### src/rtl/alu_ctrl_pkg.sv
// alu_ctrl_pkg
// Shared constants for the ALU control unit: ALU operation codes, R-type
// func field codes, ALUOp encodings and the sequencing FSM state type.
package alu_ctrl_pkg;

    // ALU operation codes driven to the datapath
    localparam logic [3:0] OP_AND = 4'b0000;
    localparam logic [3:0] OP_OR  = 4'b0001;
    localparam logic [3:0] OP_ADD = 4'b0010;
    localparam logic [3:0] OP_SUB = 4'b0110;
    localparam logic [3:0] OP_SLT = 4'b0111;
    localparam logic [3:0] OP_MUL = 4'b1000;
    localparam logic [3:0] OP_DIV = 4'b1001;
    localparam logic [3:0] OP_NOR = 4'b1100;
    localparam logic [3:0] OP_NOP = 4'b1111;

    // R-type func field codes
    localparam logic [5:0] FN_ADD = 6'b100000;
    localparam logic [5:0] FN_SUB = 6'b100010;
    localparam logic [5:0] FN_AND = 6'b100100;
    localparam logic [5:0] FN_OR  = 6'b100101;
    localparam logic [5:0] FN_NOR = 6'b100111;
    localparam logic [5:0] FN_SLT = 6'b101010;
    localparam logic [5:0] FN_MUL = 6'b011000;
    localparam logic [5:0] FN_DIV = 6'b011010;

    // ALUOp encodings from the main control unit
    localparam logic [1:0] ALUOP_LS    = 2'b00;  // load/store address add
    localparam logic [1:0] ALUOP_BR    = 2'b01;  // branch compare subtract
    localparam logic [1:0] ALUOP_RTYPE = 2'b10;  // decode func
    localparam logic [1:0] ALUOP_IMM   = 2'b11;  // immediate OR

    // Sequencer states
    typedef enum logic [1:0] {
        ST_IDLE = 2'b00,
        ST_ITER = 2'b01,
        ST_FIN  = 2'b10
    } state_t;

endpackage

### src/rtl/alu_func_decode.sv
// alu_func_decode
// Purely combinational decode of ALUOp/func into an ALU operation code,
// plus flags for multi-cycle operations (MUL/DIV) and illegal func values.
// Ports:
//   alu_op   in   2       ALUOp from main control
//   func     in   FUNC_W  R-type function field
//   op_code  out  OP_W    decoded operation (NOP when illegal)
//   is_multi out  1       operation needs iterative sequencing
//   illegal  out  1       R-type func not recognised
module alu_func_decode
    import alu_ctrl_pkg::*;
#(
    parameter int FUNC_W = 6,
    parameter int OP_W   = 4
) (
    input  logic [1:0]        alu_op,
    input  logic [FUNC_W-1:0] func,
    output logic [OP_W-1:0]   op_code,
    output logic              is_multi,
    output logic              illegal
);

    always_comb begin
        op_code  = OP_W'(OP_NOP);
        is_multi = 1'b0;
        illegal  = 1'b0;
        case (alu_op)
            ALUOP_LS:  op_code = OP_W'(OP_ADD);
            ALUOP_BR:  op_code = OP_W'(OP_SUB);
            ALUOP_IMM: op_code = OP_W'(OP_OR);
            default: begin
                case (func)
                    FUNC_W'(FN_ADD): op_code = OP_W'(OP_ADD);
                    FUNC_W'(FN_SUB): op_code = OP_W'(OP_SUB);
                    FUNC_W'(FN_AND): op_code = OP_W'(OP_AND);
                    FUNC_W'(FN_OR):  op_code = OP_W'(OP_OR);
                    FUNC_W'(FN_NOR): op_code = OP_W'(OP_NOR);
                    FUNC_W'(FN_SLT): op_code = OP_W'(OP_SLT);
                    FUNC_W'(FN_MUL): begin
                        op_code  = OP_W'(OP_MUL);
                        is_multi = 1'b1;
                    end
                    FUNC_W'(FN_DIV): begin
                        op_code  = OP_W'(OP_DIV);
                        is_multi = 1'b1;
                    end
                    default: illegal = 1'b1;
                endcase
            end
        endcase
    end

endmodule

### src/rtl/alu_control_mc.sv
// alu_control_mc
// Registered, handshaked ALU control with multi-cycle sequencing for MUL
// (shift-add) and DIV (restoring), each taking DATA_W iteration cycles.
// Ports:
//   clk        in   1       rising-edge clock
//   rst        in   1       synchronous active-high reset
//   start      in   1       issue strobe, honoured when not stalled
//   ALUOp      in   2       operation class from main control
//   func       in   FUNC_W  R-type function field
//   operation  out  OP_W    registered ALU operation code
//   iter_en    out  1       datapath performs one MUL/DIV step
//   iter_first out  1       first step; datapath loads operands
//   iter_last  out  1       final step
//   stall      out  1       busy; upstream holds the instruction
//   done       out  1       one-cycle result-valid pulse
//   err        out  1       pulses with done on an illegal func
module alu_control_mc
    import alu_ctrl_pkg::*;
#(
    parameter int DATA_W = 8,
    parameter int FUNC_W = 6,
    parameter int OP_W   = 4,
    parameter int CNT_W  = $clog2(DATA_W)
) (
    input  logic              clk,
    input  logic              rst,
    input  logic              start,
    input  logic [1:0]        ALUOp,
    input  logic [FUNC_W-1:0] func,
    output logic [OP_W-1:0]   operation,
    output logic              iter_en,
    output logic              iter_first,
    output logic              iter_last,
    output logic              stall,
    output logic              done,
    output logic              err
);

    localparam logic [CNT_W-1:0] CNT_LAST = CNT_W'(DATA_W - 1);

    state_t            state_reg, state_next;
    logic [CNT_W-1:0]  cnt_reg, cnt_next;
    logic [OP_W-1:0]   op_reg, op_next;
    logic              done_reg, done_next;
    logic              err_reg, err_next;

    logic [OP_W-1:0]   dec_op;
    logic              dec_multi;
    logic              dec_illegal;

    alu_func_decode #(
        .FUNC_W (FUNC_W),
        .OP_W   (OP_W)
    ) u_decode (
        .alu_op   (ALUOp),
        .func     (func),
        .op_code  (dec_op),
        .is_multi (dec_multi),
        .illegal  (dec_illegal)
    );

    always_ff @(posedge clk) begin
        if (rst) begin
            state_reg <= ST_IDLE;
            cnt_reg   <= '0;
            op_reg    <= OP_W'(OP_NOP);
            done_reg  <= 1'b0;
            err_reg   <= 1'b0;
        end else begin
            state_reg <= state_next;
            cnt_reg   <= cnt_next;
            op_reg    <= op_next;
            done_reg  <= done_next;
            err_reg   <= err_next;
        end
    end

    always_comb begin
        state_next = state_reg;
        cnt_next   = cnt_reg;
        op_next    = op_reg;
        done_next  = 1'b0;
        err_next   = 1'b0;
        case (state_reg)
            // FIN behaves like IDLE for a new issue, so back-to-back
            // instructions lose no cycle after a MUL/DIV completes.
            ST_IDLE, ST_FIN: begin
                state_next = ST_IDLE;
                if (start) begin
                    if (dec_illegal) begin
                        op_next   = OP_W'(OP_NOP);
                        done_next = 1'b1;
                        err_next  = 1'b1;
                    end else if (dec_multi) begin
                        op_next    = dec_op;
                        cnt_next   = '0;
                        state_next = ST_ITER;
                    end else begin
                        op_next   = dec_op;
                        done_next = 1'b1;
                    end
                end
            end
            ST_ITER: begin
                // Hold at the last count rather than wrapping; the counter
                // is re-cleared on the next ITER entry anyway.
                if (cnt_reg == CNT_LAST) begin
                    state_next = ST_FIN;
                end else begin
                    cnt_next = cnt_reg + CNT_W'(1);
                end
            end
            default: state_next = ST_IDLE;
        endcase
    end

    assign operation  = op_reg;
    assign iter_en    = (state_reg == ST_ITER);
    assign iter_first = (state_reg == ST_ITER) && (cnt_reg == '0);
    assign iter_last  = (state_reg == ST_ITER) && (cnt_reg == CNT_LAST);
    assign stall      = (state_reg == ST_ITER);
    // done_reg covers single-cycle issues; FIN covers MUL/DIV completion.
    // They never coincide because any issue returns the FSM to IDLE.
    assign done       = done_reg | (state_reg == ST_FIN);
    assign err        = err_reg;

endmodule

### config.mk
export PLATFORM = ihp-sg13g2
export DESIGN_NAME = alu_control_mc
export DESIGN_NICKNAME = d
export VERILOG_FILES = /design/src/rtl/alu_ctrl_pkg.sv /design/src/rtl/alu_func_decode.sv /design/src/rtl/alu_control_mc.sv
export SDC_FILE = /design/constraint.sdc
export NUM_CORES = 1
export LEC_CHECK = 0
export BUFFER_PORTS_ARGS = -buffer_cell sg13g2_buf_1
export CORE_AREA = 20 20 83 86
export CTS_BUF_LIST = sg13g2_buf_8
export CTS_CLUSTER_SIZE = 5
export DETAILED_ROUTE_END_ITERATION = 7
export DIE_AREA = 0 0 103 106
export PLACE_DENSITY = 0.61
export SYNTH_ARGS = -nofsm -noshare
export SYNTH_HDL_FRONTEND = slang
export SYNTH_HIERARCHICAL = 1
export SYNTH_SLANG_ARGS = --single-unit
### constraint.sdc
create_clock -name clk -period 2.18 [get_ports clk]
set_input_delay 0.109 -clock clk [delete_from_list [all_inputs] [get_ports clk]]
set_output_delay 0.109 -clock clk [all_outputs]
set_load 0.02 [all_outputs]
### Word level (Yosys, flattened, before mapping)

Cells that the tools add are included.

* output and inout bits: 10
* bits in registers: 11
* logic and storage cells: 60
* input bits: 11

* bitwise gates (word level): 3
* add/subtract/negate cells: 1
* eq/ne operators: 18
* mux-type cells: 20
* reduce and logical (&&, ||, !) cells: 13

Operators by type and width (number)
* 6-bit equality test, second input constant: 6
* 4-bit case mux with 8 select lines: 1
* 6-bit by 5-bit equality test with 1-bit output, second input constant: 2
* 3-bit 2-to-1 mux: 4
* 4-bit case mux with 3 select lines: 1
* 1-bit 2-to-1 mux: 10
* 2-bit inequality test, second input constant: 4
* 8-bit OR reduction: 1
* 3-bit case mux with 2 select lines: 1
* 3-bit OR reduction: 2
* 5-bit AND reduction: 1
* 2-bit by 1-bit equality test with 1-bit output, second input constant: 2
* 2-bit equality test, second input constant: 2
* 2-bit logical NOT: 2
* 4-bit 2-to-1 mux: 1
* 2-bit case mux with 2 select lines: 1
* 2-bit OR reduction: 2
* 3-bit by 1-bit adder with 3-bit output, second input constant: 1
* 3-bit equality test, second input constant: 1
* 3-bit logical NOT: 1
* 1-bit logical AND: 2
* 2-bit 2-to-1 mux: 1
* 2-bit by 1-bit inequality test with 1-bit output, second input constant: 1
* 1-bit NOT: 2
* other kinds (3): 3

### Logic depth before layout (Yosys ltp)

Gate-level depths: netlist of the first run.

* depth after elaboration: 8
* gate-level depth with buffers: 9
* mapped depth without buffers: 9

### Hierarchy

The synthesis of the first run kept the hierarchy.

By module, submodules not included
* alu_control_mc: instances 1, sequential area each 538.9 um^2, cells each 55, area each 948.9 um^2
* alu_func_decode: instances 1, sequential area each 0.0 um^2, cells each 34, area each 342.9 um^2

### Least setup slack after synthesis of the first run

OpenSTA, ideal clock, no wires.

* path type: in2reg
* start point: input port func[0]
* end point: register cnt_reg[1]
* slack: 1193 ps
* cell stages on the path: 9
* data required time: 2054 ps
* arrival time: 860 ps
* path buffers: 0
* library setup time: 126 ps
* cells stage by stage: nand2b_2 > a21oi_2 > nand2b_1 > nand3_1 > nor2_1 > nor2b_1 > nand2_2 > a21oi_1 > nor3_2

* longest elaborated chain between the ends: 6
* elaborated cells between the ends (all ways): 17
* those cells by class: eq/ne: 10; mux: 4; reduce/logical: 3

RTL lines
* start: declaration: RTL line alu_control_mc.sv:29 `input logic [FUNC_W-1:0] func,`
* 6-bit equality test or 6-bit by 5-bit equality test with 1-bit output (tied branches): RTL line alu_func_decode.sv:32 `case (func)`
* 8-bit OR reduction (no line) *
* 1-bit 2-to-1 mux *: RTL line alu_func_decode.sv:32
* 1-bit 2-to-1 mux *: RTL line alu_func_decode.sv:27 `case (alu_op)`
* named net dec_illegal: RTL line alu_control_mc.sv:49 `logic dec_illegal;`
* 2-bit inequality test (no line) *
* 5-bit AND reduction (no line) *
* end signal: assignment: RTL line alu_control_mc.sv:71 `cnt_reg <= cnt_next;`
* end: declaration: RTL line alu_control_mc.sv:42 `logic [CNT_W-1:0] cnt_reg, cnt_next;`

The timed path passes the listed nets; every way through them passes the cells marked *.
A chain may end at the register's enable or synchronous reset.

### Worst setup path after layout of the first run

Ends and elaborated chain as after synthesis.

==> results of run 1 <==
cell families after synthesis:
kind of cell,share of synthesized area [%]
flip-flops,41.71
other,0.5618
AND/OR/NAND/NOR,38.06
buffers and inverters,3.230
AO/OA/AOI/OAI,16.43
per-stage QoR:
step                cell area (um^2)  setup slack, ns  hold WS (ns)  instances
detailed placement              1502           0.9470        0.3297        118
CTS                             1579            1.081        0.2141        122
floorplan                       1364            1.193        0.1617         99
global route                    1579           0.9056        0.2263        122
finish                          1579            1.074        0.2101        122
global placement                1502           0.9815        0.3311        118
final cells by class:
type	instances	share of cell area, %
clock buffer	3	4.483
timing repair buffer	20	9.195
inverter	5	2.184
multi-input combinational	71	44.60
sequential	11	34.14
clock inverter	1	0.3448
tie	11	5.057
routing by layer:
layer	up-vias	global-route usage (%)
Metal5	-	0
Metal4	0	0
Metal3	8	4.674
Metal2	281	9.655
Metal1	373	-
power by group through the flow:
stage	sequential, mW	combinational (mW)	clock, mW
floorplan	0.278	0.0239	0
global placement	0.276	0.0428	0
detailed placement	0.276	0.0429	0
CTS	0.274	0.0432	0.159
global route	0.274	0.0489	0.166
finish	0.274	0.0430	0.154
synth_stat cells (2+ instances only):
cell type and number:
nand2b_2 3, nor2b_1 3, dfrbpq_1 11, inv_1 3, nor2_2 2, or2_1 2
nor2b_2 2, a21o_1 3, nand3_1 6, nand2_1 5, and3_1 2, nor2_1 8
nor3_1 7, a21oi_1 10, o21ai_1 6, nand2b_1 5
worst paths after layout:
check | from | to
setup / recovery | func[0] | cnt_reg[1]
hold / removal | rst | state_reg[0]
setup reg to reg | state_reg[1] | cnt_reg[1]
hold reg to reg | operation[2] | operation[2]
==> impl_results.md, run 1 <==
- Status: finished clean
- Detailed Route Iter0 Violations: 22
- Largest register FFs: 4
- Diodes inserted: 0
- Multi-input logic area: 704.0 um^2
- Cts repair resizes: 0
- Proportion of power drawn by combinational gates: 9.1%
- Final setup viols: 0
- Setup Crit Path Kind: primary input to flip-flop
- Synth Register Bits: 11
- Clock buffer depth: 2
- Later-pin clock latency in the skew report: 0.13 ns
- CTS Buf Count: 3
- Worst setup SP type: primary input
- Tot GR Track Use: 3.391%
- Nets: 134
- TNS Setup: 0 ns
- Die Width: 103 um
- Core Area: 3774 um^2
- HP Class: primary input to flip-flop
- Root buf cell: buf_8
- DRC: 0
- Final Power: 0.4704 mW
- Most frequent cells in the layout: buf_1, dfrbpq_1, tiehi, a21oi_1, nor2_1
- Critical Path RT: 2.18 ns
- Grt total ovfl: 0
- PD cells: 298.0 nW/um^2
- Synth area leaders: dfrbpq_1, a21oi_1, nor3_1
- Crit path max-delay family: simple AND/OR/NAND/NOR gates
- Max-fanout violation count: 0
- Final hold vios: 0
- Vias: 662
- Metal4 routed WL: 31 um
- CP Depth: 10
- Rel. slew slack: 92.08%
- Crit-path max FO: 6
- Setup Fix Bufs, Post-CTS: 0
- Worst setup EP type: flip-flop
- # IOs: 21
- Post-route ant nets: 0
- Post-synth top area share: 41.71%
- Metal3 routed WL: 980 um
- Vias in the first global route: 673
- Top layer in use: Metal4
- Cells along the critical path: buf_1 -> nand2b_2 -> a21oi_2 -> nand2b_1 -> nand3_1 -> nor2_1 -> nor2b_1 -> nand2_2 -> a21oi_1 -> nor3_2
- Reg area: 538.9 um^2
- Worst vdd ir: 2443 uV
- CTS Hold Bufs: 0
- Post-Synthesis Cells: 89
- Switching Fraction: 16.80%
- Netlist Area Pre-Place: 1292 um^2
- Ys flop type: dfrbpq_1
- Hpwl dp: 1998 um
- Clock network power share: 32.7%
- CTS tree: done
- H-tree depth: 1
- Antenna violations before repair: 0
- Die area: 10920 um^2
- DRT Metal2 WL: 1447 um
- Drt wl/cell: 20.15 um
- Final Cycle Share: 50.72%
- IO buf count: 20
- Max Clock Freq: 904.4 MHz
- Detailed Route WL: 2458 um
- Taps Inserted: 0
- Slew Viols, Final: 0
- Site Rows: 16
- Most common cell after layout, fill and taps aside: buf_1
- Initial DRT Pass Iterations: 4
- Initial core utilization: 34.23%
- Worst Path Arrival: 1.11 ns
- Slowest cell on the critical path: nor2_1
- Utilization after layout: 41.83%
- RSZ-0062 raised after global routing: no
- Worst R2R Setup Slack: 1.46 ns
- Clock-pin slew on the worst setup and hold paths: 0.03 ns
- Max Cap Viol: 0
- First-pass GRT wire length: 4039 um
- CTS sink count: 11
- Reg power frac: 58.2%
- Tmin final: 1.106 ns
- Hold path cells: 2
- Count of cell types in the netlist: 27
- Fill cells: 247
- Largest net degree at the start of global routing: 8
- Slew @ Worst Pin: 0.1987 ns
- Gpl congestion: 0.4735
- Worst Skew: 0.001692 ns
- Reg2Reg Depth: 5
- Area growth from synthesis to layout: 22.19%
- Seq/Total Area, Yosys: 41.71%
- Pint: 0.3912 mW
- Leak: 141.5 nW
- Ys Warns: 4
- Area leader, netlist: dfrbpq_1
- Routed vias/inst: 5.426
- Die Ht: 106 um
- Net Sw Power: 0.07904 mW
- Crit path buf inv count: 1
- Slowest cell delay on critical path: 0.19 ns
- Share of cells above drive strength 1: 13.11%
- Post-Syn Area per Cell: 14.52 um^2
(Power assumes the default switching activity.)
==> run 2, diff against run 1 <==
==> constraint.sdc (replaced) <==
create_clock -name clk -period 1.1 [get_ports clk]
set_input_delay 0.055 -clock clk [delete_from_list [all_inputs] [get_ports clk]]
set_output_delay 0.055 -clock clk [all_outputs]
set_load 0.02 [all_outputs]
==> run 2 against run 1 <==
- combinational power up 100%
- highest routed layer unchanged
- sequential cell count stayed put
- worst setup slack got worse by 0.89 ns
==> impl_results.md, run 2 (synthesis gave the netlist of run 1 again) <==
- Status: finished clean
- H-tree depth: 1 (unchanged)
- Final hold vios: 0 (unchanged)
- Leak: 140.6 nW (-0.60%)
- Later-pin clock latency in the skew report: 0.13 ns (about the same)
- Die Ht: 106 um (unchanged)
- Cells along the critical path: buf_1 -> nor2_2 -> nand3_1 -> nand3_1 -> nor2_1 -> nor2b_1 -> nand2_2 -> a21oi_1 -> nor3_2
- Vias in the first global route: 673 (unchanged)
- Most frequent cells in the layout: buf_1, dfrbpq_1, tiehi, a21oi_1, nor2_1
- Vias: 674 (+1.8%)
- Share of cells above drive strength 1: 12.80% (-0.31 points)
- Rel. slew slack: 93.97% (+1.9 points)
- Max-fanout violation count: 0 (unchanged)
- Area growth from synthesis to layout: 23.88%
- Drt wl/cell: 19.42 um (-3.6%)
- Max Cap Viol: 0 (unchanged)
- Core Area: 3774 um^2 (unchanged)
- Antenna violations before repair: 0 (unchanged)
- Die area: 10920 um^2 (unchanged)
- Clock-pin slew on the worst setup and hold paths: 0.03 ns (about the same)
- CTS tree: done
- CTS Hold Bufs: 0 (unchanged)
- Detailed Route Iter0 Violations: 33 (+50%)
- Final Cycle Share: 83.04%
- IO buf count: 20 (unchanged)
- Worst vdd ir: 3242 uV (+33%)
- Setup Crit Path Kind: primary input to flip-flop
- Largest register FFs: 4 (unchanged)
- Worst reg2reg startpoint: state_reg[1]
- HP Class: primary input to flip-flop
- Slew @ Worst Pin: 0.1511 ns (-0.04754 ns)
- Slowest cell on the critical path: nand3_1
- RSZ-0062 raised after global routing: no
- First-pass GRT wire length: 3945 um (-2.3%)
- Crit-path most repeated cell: nand3_1
- Hpwl dp: 1991 um (-0.34%)
- PD cells: 585.3 nW/um^2 (+96%)
- Hold path start: rst
- Gpl congestion: 0.4732 (about the same)
- Fill cells: 243 (-1.6%)
- Hold path cells: 2 (unchanged)
- CTS sink count: 11 (unchanged)
- Worst R2R Setup Slack: 0.39 ns (-1.07 ns)
- Taps Inserted: 0 (unchanged)
- Initial DRT Pass Iterations: 4 (unchanged)
- Slew Viols, Final: 0 (unchanged)
- Nets: 137 (+2.2%)
- Worst setup SP type: primary input
- Placed insts: 121 (+2.5%)
- Tot GR Track Use: 3.400% (+0.0096 points)
- CTS Buf Count: 3 (unchanged)
- Max Clock Freq: 1095 MHz
- Utilization after layout: 42.40% (+0.58 points)
- Slowest cell delay on critical path: 0.16 ns (-0.03 ns)
- Worst Skew: 0.001752 ns (+0.00005955 ns)
- Clock buffer depth: 2 (unchanged)
- Final setup viols: 0 (unchanged)
- Initial core utilization: 34.23% (unchanged)
- Routed vias/inst: 5.392 (-0.63%)
- Grt total ovfl: 0 (unchanged)
- Site Rows: 16 (unchanged)
- Diodes inserted: 0 (unchanged)
- Largest net degree at the start of global routing: 8 (unchanged)
- TNS Setup: 0 ns (unchanged)
- Worst Path Arrival: 0.92 ns (-0.19 ns)
- Tmin final: 0.9134 ns
- Crit-path max FO: 4 (-2)
- Reg2Reg Depth: 5 (unchanged)
- Die Width: 103 um (unchanged)
- DRC: 0 (unchanged)
- Worst setup EP type: flip-flop
- Critical Path RT: 1.11 ns (-1.07 ns)
- # IOs: 21 (unchanged)
- Post-route ant nets: 0 (unchanged)
- Reg-to-Reg End: cnt_reg[1]
- Non-Filler Instances: 125 (+2.5%)
- Cts repair resizes: 0 (unchanged)
- Most common cell after layout, fill and taps aside: buf_1
- Setup Fix Bufs, Post-CTS: 0 (unchanged)
- Detailed Route WL: 2427 um (-1.3%)
- Root buf cell: buf_8
- Hold EP: cnt_reg[0]
[run 2: worst max-delay path: cells and delay by family]
kind	cells	cell delay, ns
AO/OA/AOI/OAI	1	0.10
buffers and inverters	1	0.10
AND/OR/NAND/NOR	7	0.66
[run 2: how the worst max path moves through the flow]
stage            start    endpoint  slack, ns
2_1_floorplan  func[0]  cnt_reg[1]       0.17
3_3_place_gp   func[2]  cnt_reg[1]       0.07
4_1_cts        func[0]  cnt_reg[0]       0.19
3_5_place_dp   func[0]  cnt_reg[0]       0.05
6_report       func[2]  cnt_reg[1]       0.19
5_1_grt        func[0]  cnt_reg[0]       0.08
[run 2: per-stage QoR]
| step | setup slack, ns | power (mW) | hold WS [ns] | instance area [um^2] |
|---|---|---|---|---|
| after floorplan | 0.1673 | 0.5990 | 0.1077 | 1364 |
| after global placement | 0.07170 | 0.6336 | 0.2854 | 1524 |
| after detailed placement | 0.05208 | 0.6341 | 0.2953 | 1524 |
| after CTS | 0.1861 | 0.9440 | 0.1585 | 1600 |
| after global routing | 0.08295 | 0.9732 | 0.1737 | 1600 |
| final | 0.1866 | 0.9366 | 0.1530 | 1600 |
[run 2: layout make-up]
| type | count | area [um^2] | area share [%] |
|---|---|---|---|
| timing repair buffer | 23 | 166.9 | 10.43 |
| sequential | 11 | 538.9 | 33.67 |
| clock inverter | 1 | 5.443 | 0.3401 |
| tie | 11 | 79.83 | 4.989 |
| inverter | 5 | 34.47 | 2.154 |
| clock buffer | 3 | 70.76 | 4.422 |
| multi-input combinational | 71 | 704.0 | 43.99 |
[run 2: report_power, final]
group	total [mW]	internal, mW	switching [mW]
sequential	0.542	0.539	0.00305
combinational	0.0879	0.0340	0.0539
clock	0.306	0.204	0.102
[run 2: metal layers]
metal / vias to the layer above / wire, um / track usage, %
Metal5: - / 0 / 0
Metal4: 0 / 18 / 0
Metal3: 6 / 990 / 5.036
Metal2: 290 / 1419 / 9.195
Metal1: 378 / - / -
==> run 3, diff against run 2 <==
--- a/config.mk
+++ b/config.mk
@@ -11,7 +11,7 @@
 export CTS_CLUSTER_SIZE = 5
 export DETAILED_ROUTE_END_ITERATION = 7
 export DIE_AREA = 0 0 103 106
-export PLACE_DENSITY = 0.61
+export PLACE_DENSITY = 0.63
 export SYNTH_ARGS = -nofsm -noshare
 export SYNTH_HDL_FRONTEND = slang
 export SYNTH_HIERARCHICAL = 1
==> constraint.sdc (replaced) <==
create_clock -name clk -period 0.8 [get_ports clk]
set_input_delay 0.04 -clock clk [delete_from_list [all_inputs] [get_ports clk]]
set_output_delay 0.04 -clock clk [all_outputs]
set_load 0.02 [all_outputs]
==> run 3 against run 2 <==
- the run now ends with setup timing unresolved
- register-to-register slack worse by 0.36 ns
- via count is 18% higher
- final area is 22% higher
- die area stayed put
- sequential power is 37% higher
- final cell count is 23% higher
- combinational power is 110% higher
- clock skew is 0.0014 ns higher
- worst setup slack worse by 0.31 ns
- power is 44% higher
- first-iteration DRC count is 70% higher
- critical endpoint is now operation[2]
==> impl_results.md, run 3 (synthesis gave the netlist of run 1 again) <==
- Detailed Route Iter0 Violations: 56 (+70%)
- Worst vdd ir: 2267 uV (-30%)
- Hold path start: rst
- Grt total ovfl: 0 (unchanged)
- Worst setup EP type: flip-flop
- Leak: 124.2 nW (-12%)
- Post-route ant nets: 0 (unchanged)
- GRT Metal2 Usage: 12.60% (+3.4 points)
- Final hold vios: 0 (unchanged)
- Failing checks: setup timing
- CTS sink count: 11 (unchanged)
- Site Rows: 16 (unchanged)
- Tmin final: 0.9238 ns
- Die area: 10920 um^2 (unchanged)
- Antenna violations before repair: 0 (unchanged)
- Slowest cell delay on critical path: 0.13 ns (-0.03 ns)
- # IOs: 21 (unchanged)
- Cells along the critical path: buf_16 -> nand2b_2 -> a21oi_2 -> nand2b_1 -> nand3_1 -> nor2_2 -> buf_1 -> buf_2 -> nor3_1 -> o21ai_1
- Rel. slew slack: 92.48% (-1.5 points)
- Setup Crit Path Kind: primary input to flip-flop
- Net Sw Power: 0.2421 mW (+52%)
- Drt wl/cell: 20.34 um (+4.7%)
- Clock-pin slew on the worst setup and hold paths: 0.03 ns (about the same)
- Place WS: -0.2349 ns (-0.2870 ns)
- Metal3 global-route usage: 5.267% (+0.23 points)
- GRT Max-Usage Layer: Metal2
- Reg2Reg Depth: 4 (-1)
- Nets: 166 (+21%)
- RSZ-0062 raised after global routing: yes
- H-tree depth: 1 (unchanged)
- Die Width: 103 um (unchanged)
- Switching Fraction: 17.92% (+0.90 points)
- Clock network power share: 31.4% (-1.3 points)
- Reg power frac: 55.2% (-2.7 points)
- Root buf cell: buf_8
- First-pass GRT wire length: 4939 um (+25%)
- Critical Path RT: 0.80 ns (-0.31 ns)
- Die Ht: 106 um (unchanged)
- Placed insts: 136 (+12%)
- Later-pin clock latency in the skew report: 0.13 ns (about the same)
- IO buf count: 20 (unchanged)
- CTS Buf Count: 3 (unchanged)
- Max-fanout violation count: 0 (unchanged)
- Crit-path max FO: 3 (-1)
- Vias: 794 (+18%)
- Diodes inserted: 0 (unchanged)
- Slew Viols, Final: 0 (unchanged)
- Core Area: 3774 um^2 (unchanged)
- Most common cell after layout, fill and taps aside: buf_1
- Max Clock Freq: 1082 MHz
- Most frequent cells in the layout: buf_1, dfrbpq_1, tiehi, a21oi_1, buf_2
- Worst Skew: 0.003176 ns (+0.001424 ns)
- Utilization after layout: 51.92% (+9.5 points)
- Status: finished, violations left
- Vias in the first global route: 790 (+17%)
- Worst reg2reg startpoint: state_reg[0]
- HP Class: primary input to flip-flop
- Worst Path Arrival: 0.92 ns (about the same)
- Metal4 Use GR: 0% (unchanged)
- Pint: 1.109 mW (+43%)
- Initial DRT Pass Iterations: 4 (unchanged)
- Proportion of power drawn by combinational gates: 13.4% (+4.0 points)
- Worst R2R Setup Slack: 0.03 ns (-0.36 ns)
- Slowest cell on the critical path: nand3_1
- Largest net degree at the start of global routing: 8 (unchanged)
- Detailed Route WL: 3132 um (+29%)
- Hold path cells: 3 (+1)
- Max Cap Viol: 0 (unchanged)
- Hpwl dp: 2376 um (+19%)
- Post-route worst setup slack: -0.1238 ns (-0.3104 ns)
- Routed vias/inst: 5.156 (-4.4%)
- Area growth from synthesis to layout: 51.69%
- Share of cells above drive strength 1: 24.68% (+12 points)
- Reg-to-Reg End: operation[3]
- Final setup viols: 10 (+10)
- Non-Filler Instances: 154 (+23%)
- CTS tree: done
- Clock buffer depth: 2 (unchanged)
- Slew @ Worst Pin: 0.1886 ns (+0.03747 ns)
- Largest register FFs: 4 (unchanged)
- Hold_ws: 0.1668 ns (+0.01378 ns)
- Gpl congestion: 0.4672 (-1.3%)
- Tot GR Track Use: 4.181% (+0.78 points)
- Worst setup SP type: primary input
- Hold EP: operation[1]
- PD cells: 689.4 nW/um^2 (+18%)
- Taps Inserted: 0 (unchanged)
- Initial core utilization: 34.23% (unchanged)
- Final Cycle Share: 115.5%
- DRC: 0 (unchanged)
[run 3: cell count changes in the layout (fill, tap and decap cells not counted), sizes merged]
| cell | delta |
|---|---|
| buf | +29 |
[run 3: power by group through the flow]
stage	clock network (mW)	logic [mW]	registers (mW)
after floorplan	0	0.0666	0.758
after CTS	0.435	0.155	0.746
after global placement	0	0.135	0.751
after global routing	0.454	0.199	0.746
final	0.424	0.181	0.745
after detailed placement	0	0.140	0.752
[run 3: through the flow]
| stage | area [um^2] | total power, mW | setup TNS (ns) |
|---|---|---|---|
| 3_3_place_gp | 1647 | 0.8864 | -1.175 |
| 4_1_cts | 1831 | 1.336 | -0.1783 |
| 6_report | 1960 | 1.351 | -0.7979 |
| 5_1_grt | 1960 | 1.400 | -1.628 |
| 3_5_place_dp | 1647 | 0.8916 | -1.813 |
| 2_1_floorplan | 1377 | 0.8250 | -0.08077 |
[run 3: critical path, delay by kind of cell]
family	cells	cell delay, ns
buf+inv	3	0.26
simple gates	5	0.47
compound gates	2	0.15
[run 3: worst max-delay path by stage]
stage	startpoint	end	cells after the start	slack, ns
final	func[0]	operation[2]	10	-0.12
after global routing	func[0]	operation[2]	10	-0.22
after CTS	func[0]	cnt_reg[0]	10	-0.06
after detailed placement	func[0]	cnt_reg[0]	10	-0.23
after global placement	func[2]	operation[0]	8	-0.15
after floorplan	func[0]	cnt_reg[0]	9	-0.04
[run 3: repair_timing]
| item | in CTS | in global routing |
|---|---|---|
| gates resized for setup | 5 | 17 |
| setup buffers | 8 | 8 |
| endpoints found under the setup margin | 10 | 11 |
| pin swaps | 6 | 14 |
| hold buffers | 0 | 0 |
[run 3: layout make-up]
class / instances / area (um^2)
Sequential cell: 11 / 538.9
Tie cell: 11 / 79.83
Multi-Input combinational cell: 71 / 762.0
Fill cell: 225 / 1814
Inverter: 5 / 34.47
Timing Repair Buffer: 52 / 468.1
Clock inverter: 1 / 5.443
Clock buffer: 3 / 70.76
[run 3: layer usage]
metal,routed length [um],part of all wire [%]
Metal3,1092,35
Metal5,0,0
Metal2,1948,62
Metal4,91,2.9
